### src/rtl/pauli_gate_pipe.sv
// Multiplier-free single-qubit gate unit: I/X/Y/Z/S/S-dagger/NEG on (alpha, beta).
// S1 registers routed components plus negate flags; S2 applies saturating negation.
module pauli_gate_pipe #(
  parameter int WIDTH = 16,
  parameter int TAG_W = 4,
  parameter int CNT_W = 32
) (
  input  logic                    clk,
  input  logic                    rst_n,
  input  logic                    in_valid,
  output logic                    in_ready,
  input  logic [2:0]              in_op,
  input  logic [TAG_W-1:0]        in_tag,
  input  logic signed [WIDTH-1:0] alpha_r,
  input  logic signed [WIDTH-1:0] alpha_i,
  input  logic signed [WIDTH-1:0] beta_r,
  input  logic signed [WIDTH-1:0] beta_i,
  output logic                    out_valid,
  input  logic                    out_ready,
  output logic signed [WIDTH-1:0] new_alpha_r,
  output logic signed [WIDTH-1:0] new_alpha_i,
  output logic signed [WIDTH-1:0] new_beta_r,
  output logic signed [WIDTH-1:0] new_beta_i,
  output logic [TAG_W-1:0]        out_tag,
  output logic                    out_sat,
  output logic                    out_err,
  output logic [CNT_W-1:0]        gate_count
);

  typedef enum logic [2:0] {
    OP_I   = 3'd0,
    OP_X   = 3'd1,
    OP_Y   = 3'd2,
    OP_Z   = 3'd3,
    OP_S   = 3'd4,
    OP_SDG = 3'd5,
    OP_NEG = 3'd6,
    OP_RSV = 3'd7
  } op_e;

  localparam logic signed [WIDTH-1:0] MIN_VAL = {1'b1, {(WIDTH-1){1'b0}}};
  localparam logic signed [WIDTH-1:0] MAX_VAL = {1'b0, {(WIDTH-1){1'b1}}};

  logic s1_valid, s2_valid;
  logic s1_load, s2_load, in_fire;

  assign s2_load   = !s2_valid || out_ready;
  assign s1_load   = !s1_valid || s2_load;
  assign in_ready  = s1_load;
  assign in_fire   = in_valid && in_ready;
  assign out_valid = s2_valid;

  // Routing: {ar, ai, br, bi} output slots, negate flags in the same bit order (3..0)
  logic signed [WIDTH-1:0] rt_ar, rt_ai, rt_br, rt_bi;
  logic [3:0]              rt_neg;
  logic                    rt_err;

  always_comb begin
    rt_ar  = alpha_r;
    rt_ai  = alpha_i;
    rt_br  = beta_r;
    rt_bi  = beta_i;
    rt_neg = 4'b0000;
    rt_err = 1'b0;
    case (op_e'(in_op))
      OP_I: ;
      OP_X: begin
        rt_ar = beta_r;  rt_ai = beta_i;
        rt_br = alpha_r; rt_bi = alpha_i;
      end
      OP_Y: begin
        rt_ar = beta_i;  rt_ai = beta_r;
        rt_br = alpha_i; rt_bi = alpha_r;
        rt_neg = 4'b0110;
      end
      OP_Z:   rt_neg = 4'b0011;
      OP_S: begin
        rt_br = beta_i; rt_bi = beta_r;
        rt_neg = 4'b0010;
      end
      OP_SDG: begin
        rt_br = beta_i; rt_bi = beta_r;
        rt_neg = 4'b0001;
      end
      OP_NEG: rt_neg = 4'b1111;
      OP_RSV: rt_err = 1'b1;
      default: ;
    endcase
  end

  logic signed [WIDTH-1:0] s1_ar, s1_ai, s1_br, s1_bi;
  logic [3:0]              s1_neg;
  logic [TAG_W-1:0]        s1_tag;
  logic                    s1_err;

  always_ff @(posedge clk or negedge rst_n) begin
    if (!rst_n) begin
      s1_valid <= 1'b0;
      s1_ar    <= '0;
      s1_ai    <= '0;
      s1_br    <= '0;
      s1_bi    <= '0;
      s1_neg   <= '0;
      s1_tag   <= '0;
      s1_err   <= 1'b0;
    end else if (s1_load) begin
      s1_valid <= in_valid;
      if (in_valid) begin
        s1_ar  <= rt_ar;
        s1_ai  <= rt_ai;
        s1_br  <= rt_br;
        s1_bi  <= rt_bi;
        s1_neg <= rt_neg;
        s1_tag <= in_tag;
        s1_err <= rt_err;
      end
    end
  end

  function automatic logic signed [WIDTH-1:0] sat_neg(input logic signed [WIDTH-1:0] x);
    return (x == MIN_VAL) ? MAX_VAL : -x;
  endfunction

  logic signed [WIDTH-1:0] n_ar, n_ai, n_br, n_bi;
  logic [3:0]              n_sat;

  always_comb begin
    n_ar  = s1_neg[3] ? sat_neg(s1_ar) : s1_ar;
    n_ai  = s1_neg[2] ? sat_neg(s1_ai) : s1_ai;
    n_br  = s1_neg[1] ? sat_neg(s1_br) : s1_br;
    n_bi  = s1_neg[0] ? sat_neg(s1_bi) : s1_bi;
    n_sat = s1_neg & {s1_ar == MIN_VAL, s1_ai == MIN_VAL, s1_br == MIN_VAL, s1_bi == MIN_VAL};
  end

  always_ff @(posedge clk or negedge rst_n) begin
    if (!rst_n) begin
      s2_valid    <= 1'b0;
      new_alpha_r <= '0;
      new_alpha_i <= '0;
      new_beta_r  <= '0;
      new_beta_i  <= '0;
      out_tag     <= '0;
      out_sat     <= 1'b0;
      out_err     <= 1'b0;
    end else if (s2_load) begin
      s2_valid <= s1_valid;
      if (s1_valid) begin
        new_alpha_r <= n_ar;
        new_alpha_i <= n_ai;
        new_beta_r  <= n_br;
        new_beta_i  <= n_bi;
        out_tag     <= s1_tag;
        out_sat     <= |n_sat;
        out_err     <= s1_err;
      end
    end
  end

  always_ff @(posedge clk or negedge rst_n) begin
    if (!rst_n)
      gate_count <= '0;
    else if (in_fire)
      gate_count <= gate_count + CNT_W'(1);
  end

endmodule

### config.mk
export PLATFORM = asap7
export DESIGN_NAME = pauli_gate_pipe
export DESIGN_NICKNAME = d
export VERILOG_FILES = /design/src/rtl/pauli_gate_pipe.sv
export SDC_FILE = /design/constraint.sdc
export NUM_CORES = 1
export LEC_CHECK = 0
export ABC_AREA = 1
export BUFFER_PORTS_ARGS = -buffer_cell BUFx2_ASAP7_75t_R
export CAP_MARGIN = 20
export CORE_ASPECT_RATIO = 1.25
export CORE_MARGIN = 1
export CORE_UTILIZATION = 41
export CORNER = BC
export DETAILED_ROUTE_END_ITERATION = 16
export SYNTH_ARGS = -nofsm -noshare
export SYNTH_HDL_FRONTEND = slang
export SYNTH_SLANG_ARGS = --single-unit
### constraint.sdc
# times in ps, capacitances in fF
create_clock -name clk -period 180 [get_ports clk]
set_input_delay 18 -clock clk [delete_from_list [all_inputs] [get_ports clk]]
set_output_delay 18 -clock clk [all_outputs]
set_load 3 [all_outputs]
==> results of run 1 <==
[cell families after synthesis]
group                     after synthesis  synth area share, %
AOI/OAI and AO/OA                     289                 21.6
xor gates and xnor gates               76                 6.93
buffers and inverters                 232                 8.16
DFF                                   177                 38.2
other                                   1               0.0249
and+or+nand+nor                       460                 25.1
[power by group]
part	total, mW	switching, mW	internal, mW
Clock	1.66	0.698	0.958
Combinational	2.68	1.42	1.26
Sequential	1.96	0.225	1.73
[routing by layer]
layer / wire [microns] / vias to the layer above
M4: 513 / 119
M3: 2680 / 869
M2: 1760 / 8035
M6: 3 / 0
M5: 121 / 4
M1: - / 5246
M7: 0 / -
[critical path, delay by kind of cell (launching register included)]
family                 cells  cell delay (ps)
DFF                        1               50
AOI/OAI and AO/OA          1               12
buffers and inverters      4               66
and+or+nand+nor            3               42
[worst max path at each step]
stage,from,to,slack [ps],cells past startpoint
finish,out_valid$_DFFE_PN0P_,new_beta_r[4]$_DFFE_PN0P_,-13,8
detailed placement,out_valid$_DFFE_PN0P_,new_alpha_i[1]$_DFFE_PN0P_,-10,6
CTS,out_valid$_DFFE_PN0P_,in_ready,-15,5
global placement,out_valid$_DFFE_PN0P_,new_alpha_i[0]$_DFFE_PN0P_,-6,6
global route,out_valid$_DFFE_PN0P_,s1_ai[5]$_DFFE_PN0P_,-17,8
floorplan,gate_count[7]$_DFFE_PN0P_,gate_count[24]$_DFFE_PN0P_,-6,7
[what timing repair did]
action,4_1_cts,5_1_grt
setup buffers,23,33
hold buffers,187,0
endpoints found under the hold margin,117,0
gates resized for setup,58,61
endpoints found under the setup margin,89,137
cloned,5,8
pin swaps,40,67
[Yosys cell counts]
library cell and number:
NOR3x1 6, OAI21x1 17, OR3x1 2, AO21x1 22, NOR2x1 144, AOI21x1 98, DFFASRHQNx1 177, BUFx3 17
XNOR2x2 12, OA21x2 23, AND3x1 45, BUFx2 24, INVx5 2, AOI22x1 101, AO22x1 1, OAI22x1 1
NOR3x2 2, BUFx12f 3, BUFx5 1, NAND3x1 15, XOR2x2 64, AND4x1 5, NAND3x2 1, OR4x1 4
TIEHIx1 1, AND2x2 37, NOR2x2 16, INVx1 161, INVx2 2, BUFx6f 14, BUFx4f 5, NAND2x1 168
AOI221x1 26, OR2x2 3, NAND2x2 12, INVx3 3
[metrics by stage]
step / std cells / setup slack, ps / cell area (sq um) / total power, mW
after global placement: 1839 / -5.56 / 210 / 4.31
after detailed placement: 1839 / -10.3 / 210 / 4.32
after CTS: 2085 / -14.8 / 236 / 6.19
after global routing: 2124 / -16.8 / 243 / 6.48
final: 2124 / -12.7 / 243 / 6.29
after floorplan: 1411 / -6.06 / 184 / 3.61
[state kept, by name, indices dropped and copies added, names as in the netlist, 4 cells and up]
signal       count
s1_ar           16
s1_tag           4
gate_count      32
new_alpha_i     16
s1_br           16
new_alpha_r     16
new_beta_i      16
out_tag          4
s1_bi           16
new_beta_r      16
s1_ai           16
s1_neg           4
[cell type report]
| type | instances | area share (%) |
|---|---|---|
| clock buffer | 19 | 2.35 |
| multi-input combinational | 825 | 39.6 |
| timing repair buffer | 574 | 21.3 |
| tap | 170 | 2.04 |
| clock inverter | 13 | 0.755 |
| timing repair inverter | 1 | 0.0240 |
| tie | 177 | 3.18 |
| sequential | 177 | 27.6 |
| inverter | 168 | 3.15 |
==> flow_summary.toml, run 1 <==
[clocking]
cts_max_level = 4
cts.clk_slew.worst_paths_ps = 12
cts_sinks = 177
cts_buffer_depth = 2
tritoncts = "done"
worstSkewPairLatency_ps = 63
numCtsBuffers = 17
root_buffer = "BUFx8"

[worst_setup_path]
cp-start-kind = "flop"
crit_arrival_ps = 239
slowest_stage = "DFFASRHQNx1"
cp.required_ps = 226
crit_chain = "NOR2x2, BUFx6f, NOR2x2, INVx5, BUFx6f, NOR2x2, BUFx6f, AOI22x1"
reg2reg_to = "new_beta_r[4]$_DFFE_PN0P_"
r2r_cells = 8
path_class = "flop to flop"
r2r-start = "out_valid$_DFFE_PN0P_"
worst_path_largest_cell_delay_ps = 50
cp-end-kind = "flop"
critPathMaxFanout = 6
reg2reg_setup_slack_ps = -13

[sta]
relSlewSlack_pct = 62.6
tns_ps = -564
worst_slew_pin_slew_ps = 120
finalClockSkew_ps = 5.08
final-max-slew-violation-count = 0
hold_viol = 2
setup_violations = 115
max_freq_ghz = 5.19
finalCritPeriodShare_pct = 107
final.setup.worst_slack_ps = -12.7
whs_ps = -0.586
rsz0062_at_grt = "yes"
fin_crit_ps = 193

[synthesis]
synthTopCellsByArea = "DFFASRHQNx1 (38%), AOI22x1 (8.4%), NAND2x1 (8.4%), NOR2x1 (7.2%), AOI21x1 (6.5%)"
ys_ff_latch = 177
synth-warning-count = 1
synth_area_leader_cell = "DFFASRHQNx1"
synthCells = 1235
syn_area_sq_um = 176
synth.top_cell.area_share_pct = 38.2
ys_types = 36
postSynthAreaPerCell_sq_um = 0.142
ys_seq_area_share_pct = 38.2

[floorplan]
start_util_pct = 41.5
row_count = 85
core_sq_um = 424
dieHeight_microns = 25.2
fp.dieW_microns = 20.5
ios = 179
design.die.area_sq_um = 516

[cells_and_area]
final_util_pct = 57.4
drive_gt1_share_pct = 41.8
multi_input_area_sq_um = 96.4
final_cell_mix = "BUFx2 (362), DFFASRHQNx1 (177), TIEHIx1 (177), NAND2x1 (162), INVx1 (159)"
synthToLayoutAreaGrowth_pct = 38.4
layout_commonest_cell = "BUFx2"
nNetsFinal = 2016
fill_cells = 2318
ff_latch_area_sq_um = 67.1
diodes = 0

[flow_run]
maxCapViolations = 0

[power_and_ir_drop]
powerDensity_mw_per_mm2 = 25900
ir_worst_vdd_mv = 11.6
p_leak_nw = 137

[global_route]
gr-usage-m3_pct = 25.3
busiest_layer = "M3"
grt_usage_pct = 11.7
use_m2_pct = 25.3
grtUsagem4_pct = 3.27
grt_pass1_vias = 13213
grt_max_degree = 35
globalRoute.totalOverflow = 0
grt_pass1_wl_mm = 7.46

[run_status]
violations = "hold timing, setup timing"
status = "finished with violations"

[detailed_routing]
vias = 14273
routed_wl_mm = 5.08
drc = 0
first_iter_violations = 261
drt_pass1_iterations = 4
ant_nets = 0
viasPerCell = 6.72
wl_per_cell_microns = 2.39

[place]
place.gp.congestion = 0.594
dp_hpwl_mm = 3.70
portBuffers = 178

[min_path]
hold_path_class = "input pin to asynchronous set/reset pin"
No activity file was read; power rests on OpenSTA's default activity.
==> run 2: changes to the inputs <==
==> constraint.sdc (replaced) <==
# times in ps, capacitances in fF
create_clock -name clk -period 180 [get_ports clk]
set_input_delay 9 -clock clk [delete_from_list [all_inputs] [get_ports clk]]
set_output_delay 9 -clock clk [all_outputs]
set_load 3 [all_outputs]
==> run 2 against run 1 <==
Net effect: the run ends with setup timing unresolved; setup slack better by 6.3 ps; worst hold slack better by 3.7 ps; utilization grew 0.37 points; final cell count is 2.8% higher.
==> flow_summary.toml, run 2 (synthesized netlist as in run 1, its figures left out) <==
[run_status]
status = "finished with violations"
violations = "setup timing"

[sta]
worst_slew_pin_slew_ps = 130
finalClockSkew_ps = 6.62
final-max-slew-violation-count = 0
max_freq_ghz = 5.37
fin_crit_ps = 186
rsz0062_at_grt = "yes"
relSlewSlack_pct = 59.5
final.setup.worst_slack_ps = -6.37
hold_viol = 0
whs_ps = 3.15
finalCritPeriodShare_pct = 104
setup_violations = 43

[power_and_ir_drop]
powerDensity_mw_per_mm2 = 25700
power.total_mw = 6.31
ir_worst_vdd_mv = 10.7
power.net_switching_mw = 2.26
p_clk_share_pct = 27.2
pwr-share-seq_pct = 31.1
pwr-share-comb_pct = 41.7
internal-power_mw = 4.05
switching_share_pct = 35.8
p_leak_nw = 138

[cells_and_area]
diodes = 0
final_area_sq_um = 245
final_cells = 2184
synthToLayoutAreaGrowth_pct = 39.3
largest_reg_flops = 32
final_util_pct = 57.8
final_cell_mix = "BUFx2 (447), DFFASRHQNx1 (177), TIEHIx1 (177), NAND2x1 (166), INVx1 (161)"
nNetsFinal = 2077
layout_commonest_cell = "BUFx2"
regMostFlops = "gate_count"
drive_gt1_share_pct = 42.4

[place]
place.gp.congestion = 0.597
portBuffers = 178
dp_cells = 1831
place_area_sq_um = 209
dp_hpwl_mm = 3.65

[detailed_routing]
drt_pass1_iterations = 4
routed_wl_mm = 5.06
drc = 0
ant_nets = 0
first_iter_violations = 223
wl_m4_microns = 478
vias = 14532
wl_per_cell_microns = 2.32
viasPerCell = 6.65
wl_m3_mm = 2.62
wl_m2_mm = 1.84

[floorplan]
design.die.area_sq_um = 516
core_sq_um = 424
fp.dieW_microns = 20.5
dieHeight_microns = 25.2
row_count = 85
start_util_pct = 41.5
ios = 179

[flow_run]
maxCapViolations = 0

[worst_setup_path]
critPathMaxFanout = 7
cp.required_ps = 225
r2r_cells = 7
cp_num_buf_inv = 1
r2r-start = "out_valid$_DFFE_PN0P_"
cp-start-kind = "flop"
crit_chain = "NOR2x2, AOI21x1, BUFx6f, NAND2x1, NOR2x2, AND2x2, XOR2x2"
worst_path_largest_cell_delay_ps = 49
reg2reg_setup_slack_ps = -6
crit_top_cell = "NOR2x2"
crit_family = "simple AND/OR/NAND/NOR gates"
path_class = "flop to flop"
crit_arrival_ps = 232
reg2reg_to = "gate_count[24]$_DFFE_PN0P_"
cp-end-kind = "flop"
slowest_stage = "DFFASRHQNx1"

[global_route]
globalRoute.totalOverflow = 0
grt_max_degree = 55
grt_pass1_vias = 13266
grt_usage_pct = 11.5
grt_pass1_wl_mm = 7.42

[clocking]
tritoncts = "done"
cts_max_level = 4
cts_sinks = 177
numCtsBuffers = 17
cts_buffer_depth = 2
cts.clk_slew.worst_paths_ps = 11
worstSkewPairLatency_ps = 64
root_buffer = "BUFx8"

[min_path]
hold-path-cell-count = 6
hold_start = "alpha_r[6]"
hold_path_class = "input pin to flop"
hold_end = "s1_ar[6]$_DFFE_PN0P_"
==> run 2: cell types whose count changed in the layout (fill, tap and decap cells not counted), moves of 3 or more <==
cell,change
NAND2x2,-4
BUFx4f,-4
BUFx16f,+3
BUFx6f,-21
BUFx2,+85
INVx2,-3
BUFx12f,-6
BUFx8,+4
NOR2x1,+16
NOR2x2,-15
NAND2x1,+4
==> run 2: repair_timing <==
action,in CTS,in global routing
endpoints found under the setup margin,79,149
gates resized for setup,18,40
hold buffers,270,0
hold endpoints to repair,171,0
setup buffers,11,24
gates cloned,1,17
pin swaps,28,35
==> run 2: per-layer routing <==
layer	part of all wire [%]	global-route usage, %	vias up
M4	9.4	2.61	119
M3	52	24.5	925
M2	36	25.9	8119
M5	2.4	2.72	0
M6	0	0	0
M1	-	-	5369
M7	0	0	-
==> run 2: per-stage QoR <==
stage | TNS [ps] | setup slack (ps)
finish | -91.0 | -6.37
global route | -457 | -12.1
CTS | -69.3 | -5.27
detailed placement | -397 | -13.6
global placement | -273 | -11.6
floorplan | -20.7 | -6.06
==> run 2: layout make-up <==
class	instances	area (sq um)
multi-input cells	826	95.3
fillers	2310	179
tie cells	177	7.74
flip-flops and latches	177	67.1
clock inverters	6	0.510
inverters	168	7.67
well taps	170	4.96
clock buffers	25	6.72
repair buffers	633	54.7
repair inverters	2	0.233
==> run 2: tightest hold or removal path: stages <==
cell,delay [ps]
BUFx2,11
BUFx2,13
BUFx2,16
AOI22x1,7
BUFx2,13
AOI22x1,6
==> run 2: power groups by stage <==
stage | combinational (mW) | clock, mW | sequential, mW
2_1_floorplan | 1.61 | 0 | 2.00
3_3_place_gp | 2.33 | 0 | 1.98
3_5_place_dp | 2.34 | 0 | 1.98
4_1_cts | 2.53 | 1.74 | 1.96
5_1_grt | 2.74 | 1.78 | 1.97
6_report | 2.63 | 1.71 | 1.96
==> run 2: how the worst max path moves through the flow <==
stage,start,end,cells past startpoint
4_1_cts,gate_count[1]$_DFFE_PN0P_,gate_count[19]$_DFFE_PN0P_,6
5_1_grt,out_valid$_DFFE_PN0P_,gate_count[24]$_DFFE_PN0P_,7
6_report,out_valid$_DFFE_PN0P_,gate_count[24]$_DFFE_PN0P_,7
3_3_place_gp,out_valid$_DFFE_PN0P_,s1_ai[14]$_DFFE_PN0P_,7
2_1_floorplan,gate_count[7]$_DFFE_PN0P_,gate_count[24]$_DFFE_PN0P_,7
3_5_place_dp,out_valid$_DFFE_PN0P_,s1_ai[13]$_DFFE_PN0P_,7
==> run 3: changes to the inputs <==
--- a/config.mk
+++ b/config.mk
@@ -6,13 +6,13 @@
 export NUM_CORES = 1
 export LEC_CHECK = 0
 export ABC_AREA = 1
-export BUFFER_PORTS_ARGS = -buffer_cell BUFx2_ASAP7_75t_R
 export CAP_MARGIN = 20
 export CORE_ASPECT_RATIO = 1.25
 export CORE_MARGIN = 1
 export CORE_UTILIZATION = 41
 export CORNER = BC
 export DETAILED_ROUTE_END_ITERATION = 16
+export DONT_BUFFER_PORTS = 1
 export SYNTH_ARGS = -nofsm -noshare
 export SYNTH_HDL_FRONTEND = slang
 export SYNTH_SLANG_ARGS = --single-unit
==> constraint.sdc (replaced) <==
# times in ps, capacitances in fF
create_clock -name clk -period 215 [get_ports clk]
set_input_delay 10.75 -clock clk [delete_from_list [all_inputs] [get_ports clk]]
set_output_delay 10.75 -clock clk [all_outputs]
set_load 3 [all_outputs]
==> run 3 against run 2 <==
Net effect: register-to-register slack better by 5 ps; the run ends with hold timing, setup timing unresolved; die area did not move; power shrank 22%; clock skew rose by 0.65 ps; wire length is 6.0% lower; setup slack improved by 4.8 ps; clock power decreased by 15%; utilization is 5.0 points lower.
==> flow_summary.toml, run 3 (synthesized netlist as in run 1, its figures left out) <==
[run_status]
status = "finished with violations"
violations = "hold timing, setup timing"

[detailed_routing]
ant_nets = 0
routed_wl_mm = 4.76
vias = 13691
first_iter_violations = 249
viasPerCell = 6.86
drc = 0
wl_per_cell_microns = 2.38
drt_pass1_iterations = 4

[sta]
rsz0062_at_grt = "yes"
finalCritPeriodShare_pct = 101
worst_slew_pin_slew_ps = 305
hold_viol = 8
final.setup.worst_slack_ps = -1.55
finalClockSkew_ps = 7.27
setup_violations = 4
whs_ps = -6.63
final-max-slew-violation-count = 0
max_freq_ghz = 4.62
relSlewSlack_pct = 4.69
fin_crit_ps = 217

[worst_setup_path]
reg2reg_to = "s1_bi[13]$_DFFE_PN0P_"
path_class = "flop to flop"
crit_chain = "NOR2x2, AOI21x1, BUFx6f, BUFx10, AND3x1, AOI21x1, BUFx2"
crit_top_cell = "AOI21x1"
crit_arrival_ps = 262
crit_family = "buffers and inverters"
critPathMaxFanout = 45
cp_num_buf_inv = 3
crit_start = "out_valid$_DFFE_PN0P_"
r2r_cells = 7
reg2reg_setup_slack_ps = -2
cp-endpoint = "s1_bi[13]$_DFFE_PN0P_"
slowest_stage = "DFFASRHQNx1"
worst_path_largest_cell_delay_ps = 49
cp-start-kind = "flop"
crit_cells = 7
cp.required_ps = 261
cp-end-kind = "flop"
r2r-start = "out_valid$_DFFE_PN0P_"

[clocking]
cts_sinks = 177
cts_buffer_depth = 2
cts.clk_slew.worst_paths_ps = 11
numCtsBuffers = 17
root_buffer = "BUFx8"
worstSkewPairLatency_ps = 65
tritoncts = "done"
cts_max_level = 4

[floorplan]
dieHeight_microns = 25.2
core_sq_um = 424
ios = 179
design.die.area_sq_um = 516
row_count = 85
start_util_pct = 41.5
fp.dieW_microns = 20.5

[cells_and_area]
nNetsFinal = 1892
regMostFlops = "gate_count"
fill_cells = 2310
drive_gt1_share_pct = 36.0
final_cells = 1997
final_cell_mix = "BUFx2 (385), DFFASRHQNx1 (177), TIEHIx1 (177), NAND2x1 (168), INVx1 (161)"
largest_reg_flops = 32
diodes = 0
synthToLayoutAreaGrowth_pct = 27.3
layout_commonest_cell = "BUFx2"

[place]
place_ws_ps = 15.7
dp_cells = 1580
place.gp.congestion = 0.582
portBuffers = 0
dp_hpwl_mm = 3.43

[global_route]
grt_usage_pct = 11.1
grt_pass1_wl_mm = 7.07
grt_pass1_vias = 12431
globalRoute.totalOverflow = 0
grt_max_degree = 149

[power_and_ir_drop]
p_leak_nw = 117
ir_worst_vdd_mv = 9.34
powerDensity_mw_per_mm2 = 22100

[flow_run]
maxCapViolations = 0

[min_path]
hold_path_class = "input pin to asynchronous set/reset pin"
[run 3: cell count changes in the layout (fill, tap and decap cells not counted), moves of 5 or more]
cell / previous run / this run
BUFx3: 127 / 56
BUFx2: 447 / 385
BUFx16f: 21 / 16
BUFx12f: 8 / 0
BUFx6f: 39 / 10
[run 3: worst min-delay path by stage]
stage	from	slack, ps	to
after global placement	rst_n	5	out_tag[2]$_DFFE_PN0P_
after global routing	alpha_i[6]	0.09	s1_br[6]$_DFFE_PN0P_
after floorplan	rst_n	-6	gate_count[0]$_DFFE_PN0P_
after CTS	alpha_i[12]	-22	s1_ai[12]$_DFFE_PN0P_
final	rst_n	-7	s1_ar[14]$_DFFE_PN0P_
after detailed placement	rst_n	4	out_tag[2]$_DFFE_PN0P_
[run 3: cell type report]
cell class | instances | area, sq um | share of cell area (%)
tap | 170 | 4.96 | 2.22
clock inverter | 2 | 0.160 | 0.0717
sequential | 177 | 67.1 | 30.0
inverter | 168 | 7.60 | 3.39
timing repair buffer | 451 | 34.8 | 15.5
clock buffer | 27 | 7.04 | 3.15
multi-input combinational | 825 | 94.4 | 42.2
tie | 177 | 7.74 | 3.46
[run 3: routing by layer]
layer  track usage [%]  wire, microns
M7                   0              0
M3                23.5           2470
M6                   0              4
M5                3.44            164
M2                23.4           1630
M4                3.52            497
[run 3: per-stage QoR]
step                power [mW]  area (sq um)  util [%]  TNS (ps)
floorplan                 3.02           184         -         0
global placement          3.21           188      44.3         0
detailed placement        3.22           188      44.3         0
CTS                       4.92           219      51.6         0
global route              5.09           224      52.8     -9.55
finish                    4.93           224      52.8     -3.15
[run 3: timing repair]
action,in CTS,in global routing
setup buffers,0,5
endpoints found under the hold margin,273,49
hold buffers,324,59
endpoints found under the setup margin,0,48
[run 3: worst min-delay path, stage by stage]
cell   delay (ps)
BUFx2          10
BUFx2          12
BUFx8          30
[run 3: report_power, final]
part / internal (mW) / total [mW] / switching, mW
registers: 1.45 / 1.66 / 0.211
logic: 0.765 / 1.82 / 1.05
clock network: 0.933 / 1.45 / 0.517
